`src/rtl/counter_pkg.sv`:
```
// Shared types for the counter family: the up-counter and the countdown timer
// use the same three-state sequencing enum.
package counter_pkg;

  typedef enum logic [1:0] {
    CD_IDLE = 2'd0,
    CD_RUN  = 2'd1,
    CD_DONE = 2'd2
  } cd_state_e;

endpackage : counter_pkg

```
`src/rtl/countdown_timer.sv`:
```
// Loadable down-counter with a start/done handshake. It captures a start value,
// decrements on enabled cycles and pulses done_o on reaching terminal count.
module countdown_timer
  import counter_pkg::*;
#(
  parameter int unsigned WIDTH       = 4,
  parameter bit          AUTO_RELOAD = 1'b0
) (
  input  logic             clk,
  input  logic             reset_n,
  input  logic             start,
  input  logic [WIDTH-1:0] load_val,
  input  logic             en,
  input  logic             abort,
  output logic [WIDTH-1:0] count_o,
  output logic             busy_o,
  output logic             done_o
);

  localparam logic [WIDTH-1:0] TERMINAL = WIDTH'(1);

  cd_state_e        state_r,  state_nxt;
  logic [WIDTH-1:0] count_r,  count_nxt;
  logic [WIDTH-1:0] reload_r, reload_nxt;
  logic             done_r,   done_nxt;

  always_comb begin
    // NOTE: every output of this block gets a default first, so no path can infer a latch.
    state_nxt  = state_r;
    count_nxt  = count_r;
    reload_nxt = reload_r;
    done_nxt   = 1'b0;

    if (abort) begin
      state_nxt = CD_IDLE;
      count_nxt = '0;
    end else begin
      unique case (state_r)
        CD_IDLE, CD_DONE: begin
          if (start && (load_val != '0)) begin
            state_nxt  = CD_RUN;
            count_nxt  = load_val;
            reload_nxt = load_val;
          end else if (start) begin
            // A zero load finishes immediately without any RUN cycles.
            state_nxt = CD_DONE;
            count_nxt = '0;
            done_nxt  = 1'b1;
          end else begin
            state_nxt = CD_IDLE;
            count_nxt = '0;
          end
        end
        CD_RUN: begin
          if (en && (count_r == TERMINAL)) begin
            done_nxt = 1'b1;
            if (AUTO_RELOAD) begin
              count_nxt = reload_r;
            end else begin
              state_nxt = CD_DONE;
              count_nxt = '0;
            end
          end else if (en) begin
            count_nxt = count_r - TERMINAL;
          end
        end
        default: begin
          state_nxt = CD_IDLE;
          count_nxt = '0;
        end
      endcase
    end
  end

  // NOTE: sequential state uses non-blocking assignments; reset is synchronous, sampled at the edge.
  always_ff @(posedge clk) begin
    if (!reset_n) begin
      state_r  <= CD_IDLE;
      count_r  <= '0;
      reload_r <= '0;
      done_r   <= 1'b0;
    end else begin
      state_r  <= state_nxt;
      count_r  <= count_nxt;
      reload_r <= reload_nxt;
      done_r   <= done_nxt;
    end
  end

  assign count_o = count_r;
  assign busy_o  = (state_r == CD_RUN);
  assign done_o  = done_r;

endmodule : countdown_timer
```
`config.mk`:
```
export PLATFORM = ihp-sg13g2
export DESIGN_NAME = countdown_timer
export DESIGN_NICKNAME = d
export VERILOG_FILES = /design/src/rtl/counter_pkg.sv /design/src/rtl/countdown_timer.sv
export SDC_FILE = /design/constraint.sdc
export NUM_CORES = 1
export LEC_CHECK = 0
export ABC_AREA = 1
export BUFFER_PORTS_ARGS = -buffer_cell sg13g2_buf_2
export CORE_AREA = 24 24 87 90
export CTS_BUF_LIST = sg13g2_buf_8
export CTS_CLUSTER_DIAMETER = 40
export DETAILED_ROUTE_END_ITERATION = 10
export DIE_AREA = 0 0 111 114
export SYNTH_ARGS = -nofsm -noshare
export SYNTH_HDL_FRONTEND = slang
export SYNTH_SLANG_ARGS = --single-unit
```
`constraint.sdc`:
```
create_clock -name clk -period 0.87 [get_ports clk]
set_input_delay 0.087 -clock clk [delete_from_list [all_inputs] [get_ports clk]]
set_output_delay 0.087 -clock clk [all_outputs]
set_load 0.02 [all_outputs]
```
==> Yosys cells after proc, flatten, opt, wreduce, memory -nomap -nowiden <==
Index checks and enable logic that the tools add are counted.
{ "word_totals": {"in_bits": 9, "output_inout_bits": 6, "reg_bits": 7, "word_cells": 28} }
{ "op_classes": {"eq_ne": 5, "addsub": 1, "n_mux": 12, "n_bitwise": 1, "n_reduce_logical": 6} }
{ "op_table": {"columns": ["op", "n"], "rows": [
  ["$mux W4", 3],
  ["$pmux W4 S2", 1],
  ["$mux W2", 3],
  ["$eq A4 B1 Y1 const B", 1],
  ["$pmux W2 S2", 1],
  ["$reduce_bool A4 Y1", 1],
  ["$reduce_or A2 Y1", 2],
  ["$sub A4 B1 Y4 const B", 1],
  ["$mux W1", 3],
  ["$ne A3 B2 Y1 const B", 1],
  ["$eq A2 B1 Y1 const B", 1],
  ["$eq A2 B2 Y1 const B", 1],
  ["$logic_and A1 B1 Y1", 2],
  ["$logic_not A2 Y1", 1],
  ["$ne A2 B1 Y1 const B", 1],
  ["$pmux W1 S2", 1],
  ["$not A1 Y1", 1]
]} }

==> Depth between registers and ports, before layout <==
Gate-level depths: netlist (run 1).
{ "logic_depth": {"ltp_word": 4, "ltp_mapped": 6, "ltp_nobuf": 6} }

==> Worst setup path before layout (run 1) <==
OpenSTA, ideal clock, no wires.
{ "synth_timing": {"kind": "register to register", "startpoint": "register state_r[0]", "endpoint": "register count_r[3], in the netlist count_o[3]", "arrival_time_ps": 682, "setup_slack_ps": 65, "period_less_slack_ps": 805, "stages_incl_launch_ff": 6, "setup_time_ps": 123, "cell_sequence": "dfrbpq_1 > inv_4 > nor2_2 > nand2_2 > o21ai_1 > a21oi_2"} }
{ "synth_lines": {"columns": ["element", "line_no", "rtl"], "rows": [
  ["start: declaration", "countdown_timer.sv:22", "cd_state_e state_r, state_nxt;"],
  ["start signal: assignment", "countdown_timer.sv:83", "state_r <= state_nxt;"],
  ["$eq A2 B1 Y1 *", null, null],
  ["via busy_o", "countdown_timer.sv:16", "output logic busy_o,"],
  ["$pmux W4 S2 / $ne A3 B2 Y1 (equally long branches)", null, null],
  ["end signal: assignment", "countdown_timer.sv:84", "count_r <= count_nxt;"],
  ["end: declaration", "countdown_timer.sv:23", "logic [WIDTH-1:0] count_r, count_nxt;"]
]} }
The timed path passes the listed nets; every way through them passes the cells marked *.
A chain may end at the register's enable or synchronous reset.

==> Final worst setup path (run 1) <==
{ "layout_timing": {"startpoint": "register state_r[0]", "endpoint": "register count_r[1], in the netlist count_o[1]"} }
{ "layout_via": {"elab_chain_len": 3} }
{ "layout_rtl": {"columns": ["element", "line_no", "rtl"], "rows": [
  ["$eq A2 B2 Y1 / $logic_not A2 Y1 (equally long branches)", null, null],
  ["$reduce_or A2 Y1", "countdown_timer.sv:38", "unique case (state_r)"],
  ["$pmux W4 S2", "countdown_timer.sv:38", null]
]} }
Parallel ways exist; a longest one is shown, timed or not.

==> results.tsv, run 1 <==
metric	value	unit
slew_headroom	0.9238	
critPathArrivalTime	0.79	ns
final.setup.tns	0	ns
r2r.worst_path.cells	7	
min_path_cells	3	
max-vdd-ir-drop	3.693	mV
n_tap_cell	0	
drv_fanout	0	
crit_top_cell	nor3_1	
gr-total-overflow	0	
clockBufferDepth	2	
worstMarginPinSlew	0.1910	ns
reg2reg_setup_slack	0.08	ns
synth_mux_area_frac	0	
wl	1.648	mm
crit_fanout	7	
synthSimpleGateAreaFrac	0.3302	
fmax	1272	MHz
final_max_slew_viol_count	0	
portBuffers	14	
start_util	0.1994	
area_growth	37.32	%
syn_avg_cell_area	13.54	um^2
groute.usage.overall	0.02038	
synth_comb_area_leader	simple AND/OR/NAND/NOR gates	
hold_viol	0	
die_width	111	um
vias	434	
hp-class	in -> reg	
rsz0062_at_grt	false	
finClkSkew	0.002619	ns
crit_path_top_delay_cell	dfrbpq_1	
fin_total_pwr	912.5	uW
power_density	876.2	nW/um^2
path_cells	inv_4 > nor2_2 > buf_1 > inv_1 > nor3_1 > nor3_1 > nor2_1	
post_drt_wl_per_cell	19.39	um
pin_count	15	
grt_max_degree	8	
yosysSeqAreaShare	0.4522	
ant_nets	0	
cts-buffers-inserted	3	
finalCritPeriodShare	0.9038	
synthCells	56	
cp-end-kind	flip-flop	
startpoint_type	flip-flop	
ys_seq_elements	7	
drc	0	
dpl.hpwl	1.341	mm
diodes	0	
vias_per_cell	5.106	
yosysUniqueCellTypes	18	
synth-xor-area-share	0	
htreeDepth	1	
clk_latency	0.13	ns
place.gp.congestion	0.4871	
cp.required	0.87	ns
yosys-top-cells-area	dfrbpq_1, nand2_1, nand3_1	
rows	16	
grt_pass1_wl	2.462	mm
synth_largest_area_cell	dfrbpq_1	
ys_warn_count	1	
cts-root-buf	buf_8	
cts_resized	0	
netlist_area	758.4	um^2
antenna_found_initial	0	
drtIter0Drc	56	
status	finished clean	
min_period	0.7863	ns
layout-drive-gt1-share	0.2706	
cts.sinks	7	
fp.dieH	114	um
setup_viol	0	
synth_top_area_frac	0.4522	
max_stage_delay	0.20	ns
p_leak	0.1751	uW
cts.clk_slew.worst_paths	0.03	ns
coreArea	3803	um^2
finalNetCount	95	
synth_compound_area_frac	0.1483	
cts_tree	built	
dieArea	12650	um^2
grt_pass1_vias	412	
drtPass1Iterations	3	
cap_violations	0	
worstSetupPathType	reg -> reg	
==> cells in the mapped netlist (all sizes together) <==
master	instances
nand3	6
nand2	10
nand2b	1
a22oi	1
a21oi	7
nor2	6
tiehi	1
o21ai	3
inv	7
and2	1
nor3	3
nor2b	3
dfrbpq	7
==> metal layers <==
layer / GRT usage / routed length [um]
Metal2: 0.04474 / 769
Metal5: 0 / 0
Metal4: 0 / 18
Metal3: 0.03751 / 860
==> cells by family (layout without fill, tap and decap cells) <==
| group | after synthesis | in the layout |
|---|---|---|
| and+or+nand+nor | 30 | 30 |
| other | 1 | 7 |
| buffers and inverters | 7 | 30 |
| DFF | 7 | 7 |
| AOI/OAI and AO/OA | 11 | 11 |
==> stage by stage <==
step                      hold slack (ns)  setup slack [ns]  instances    util  instance area, um^2
after floorplan                    0.2230           0.06489         62       -                802.0
after global placement             0.3151           0.08747         78  0.2481                943.5
after detailed placement           0.3145           0.07526         78  0.2481                943.5
after CTS                          0.1809           0.06512         82  0.2681                 1020
after global routing               0.1849           0.01249         85  0.2739                 1041
final                              0.1851           0.08366         85  0.2739                 1041
==> final timing paths <==
check                                  from          to
worst max-delay path             state_r[0]  count_o[1]
worst max register to register   state_r[0]  count_o[1]
worst min-delay path            load_val[3]  count_o[3]
worst min register to register   count_o[2]  count_o[2]
==> placed cells by master (no fill, tap or decap), types with 2 or more instances in the layout <==
cell,instances
buf_8,3
tiehi,7
nand2_1,9
nand3_1,6
buf_2,14
o21ai_1,3
a21oi_2,2
inv_1,6
nor3_1,3
a21oi_1,5
nor2b_1,3
nor2_1,5
buf_1,5
dfrbpq_1,7
==> registers in the layout, summed over array words and instances (netlist names) <==
register,count
count_o,4
done_o,1
state_r,2
==> critical path: cells and delay by family, from the launching register on <==
kind	cells	cell delay (ns)
DFF	1	0.20
buffers and inverters	3	0.16
and+or+nand+nor	4	0.30
==> power breakdown <==
group	internal [uW]	total, uW	switching, uW
Clock	257	369	112
Sequential	450	456	6.63
Combinational	37.0	86.8	49.8
Total	743	912	169
==> area by class of cell <==
class | count | area [um^2]
Fill cell | 276 | 2762
Sequential cell | 7 | 342.9
Clock inverter | 1 | 5.443
Timing Repair Buffer | 19 | 163.3
Inverter | 7 | 45.36
Multi-Input combinational cell | 41 | 362.9
Clock buffer | 3 | 70.76
Tie cell | 7 | 50.80
==> repair_timing <==
action | 4_1_cts | 5_1_grt
setup endpoints to repair | 0 | 3
hold buffers | 0 | 0
setup buffers | 0 | 3
Note: power is estimated with default switching activity, not from simulation.
==> run 2, diff against run 1 <==
- clock period: 0.87 -> 0.8 ns (I/O delays scaled with it)
==> run 2 against run 1 <==
  * Clock skew grew 0.0014 ns
  * Die area is the same
  * Count of clock-buffer cells in the layout is the same
  * Setup slack lost 0.073 ns
  * First-iteration DRC count shrank 61%
  * Global-route usage grew 0.082 points
  * Critical path depth shrank 1
  * Routed wire length grew 18%
  * Sequential cell count is the same
  * Non-clock buffer count grew 3
  * Cell count grew 3.5%
  * Clock power grew 5.7%
  * Largest cell class unchanged
  * Highest routed layer unchanged
==> results.tsv, run 2 (synthesis gave the netlist of run 1 again) <==
metric	value	unit	change
max-vdd-ir-drop	12.84	mV	was 3.693 mV
max_stage_delay	0.19	ns	was 0.20 ns
ant_nets	0		unchanged
fp.dieH	114	um	unchanged
fmax	1266	MHz	was 1272 MHz
diodes	0		unchanged
cap_violations	0		unchanged
drtPass1Iterations	4		was 3
crit_family	flip-flops		was simple AND/OR/NAND/NOR gates
htreeDepth	1		unchanged
dpl.hpwl	1.364	mm	was 1.341 mm
largest_reg_flops	4		unchanged
wl	1.950	mm	was 1.648 mm
crit_fanout	6		was 7
path_cells	inv_4 > nor2_2 > buf_2 > nand2_2 > o21ai_1 > a21oi_2		was inv_4 > nor2_2 > buf_1 > inv_1 > nor3_1 > nor3_1 > nor2_1
dpl.cell_count	79		was 78
startpoint_type	flip-flop		unchanged
holdBufCountCts	0		unchanged
vias	456		was 434
pin_count	15		unchanged
drv_fanout	0		unchanged
post_drt_wl_per_cell	22.16	um	was 19.39 um
die_width	111	um	unchanged
cts.clk_slew.worst_paths	0.03	ns	about the same
finClkSkew	0.003979	ns	was 0.002619 ns
fin_total_pwr	998.3	uW	was 912.5 uW
worstSetupPathType	reg -> reg		unchanged
antenna_found_initial	0		unchanged
critPathArrivalTime	0.79	ns	about the same
start_util	0.1994		unchanged
status	finished clean		unchanged
grt_pass1_vias	434		was 412
hp-class	in -> reg		unchanged
final_max_slew_viol_count	0		unchanged
p_leak	0.1688	uW	was 0.1751 uW
crit_path_top_delay_cell	dfrbpq_2		was dfrbpq_1
hold_viol	0		unchanged
n_tap_cell	0		unchanged
groute.usage.overall	0.02120		was 0.02038
place_area	950.7	um^2	was 943.5 um^2
cts_tree	built		unchanged
cts-root-buf	buf_8		unchanged
finalNetCount	98		was 95
final_cell_mix	buf_2, nand2_1, tiehi		was buf_2, nand2_1, dfrbpq_1, tiehi
gr-total-overflow	0		unchanged
drc	0		unchanged
clk_latency	0.12	ns	was 0.13 ns
final_common_cell	buf_2		unchanged
grt_pass1_wl	2.736	mm	was 2.462 mm
cts.sinks	7		unchanged
worstMarginPinSlew	0.1882	ns	was 0.1910 ns
finalCritPeriodShare	0.9871		was 0.9038
rows	16		unchanged
coreArea	3803	um^2	unchanged
min_period	0.7897	ns	was 0.7863 ns
dieArea	12650	um^2	unchanged
slew_headroom	0.9249		was 0.9238
portBuffers	14		unchanged
stdcell_area	1118	um^2	was 1041 um^2
layout-drive-gt1-share	0.4091		was 0.2706
place.gp.congestion	0.4779		was 0.4871
grt_max_degree	7		was 8
power_density	893.2	nW/um^2	was 876.2 nW/um^2
cp.required	0.81	ns	was 0.87 ns
cp-end-kind	flip-flop		unchanged
critPathBufInv	2		was 3
area_growth	47.37	%	was 37.32%
layout.cells.non_filler	88		was 85
clockBufferDepth	2		unchanged
rsz0062_at_grt	true		was false
vias_per_cell	5.182		was 5.106
setup_viol	0		unchanged
cts-buffers-inserted	3		unchanged
drtIter0Drc	22		was 56
==> run 2: power by group <==
part | internal [uW] | switching, uW | total (uW)
Combinational | 46.5 | 63.4 | 110
Clock | 279 | 110 | 390
Sequential | 491 | 8.21 | 499
==> run 2: repair_timing <==
item / CTS / global route
resized for setup: 0 / 11
setup buffers: 2 / 3
pin swaps: 1 / 4
endpoints found under the setup margin: 1 / 8
==> run 2: worst reg2reg max path, stage delays in order, from the launching register on <==
cell and delay (ns):
dfrbpq_2 0.19, inv_4 0.03, nor2_2 0.07, buf_2 0.10, nand2_2 0.10, o21ai_1 0.14, a21oi_2 0.04
==> run 2: final timing paths <==
path                      to  slack [ns]  depth (start not counted)         from
setup reg to reg  count_o[3]        0.01                          6   state_r[0]
setup / recovery  count_o[3]        0.01                          6   state_r[0]
hold / removal    count_o[3]        0.17                          3  load_val[3]
hold reg to reg   count_o[2]        0.36                          2   count_o[2]
==> run 2: cell type report <==
type / instances / area (um^2)
tie: 7 / 50.80
timing repair buffer: 22 / 188.7
inverter: 7 / 45.36
multi-input combinational: 41 / 410.1
fill: 282 / 2685
clock buffer: 3 / 70.76
sequential: 7 / 346.6
clock inverter: 1 / 5.443
==> run 2: per-stage QoR <==
step / setup WS [ns] / TNS (ns) / hold WS [ns] / utilization
final: 0.01031 / 0 / 0.1708 / 0.2939
after detailed placement: 0.01427 / 0 / 0.3012 / 0.2500
after floorplan: -0.005106 / -0.005106 / 0.2160 / -
after global routing: -0.08283 / -0.3486 / 0.1701 / 0.2939
after global placement: 0.04016 / 0 / 0.3002 / 0.2500
after CTS: 0.02447 / 0 / 0.1684 / 0.2743
==> run 2: metal layers <==
layer   global-route usage  vias up  part of all wire  wire length [um]
Metal1                   -      245                 -                 -
Metal4                   0        0             0.025                49
Metal3             0.03609       11              0.41               808
Metal5                   0        -                 0                 0
Metal2             0.05052      200              0.56              1092
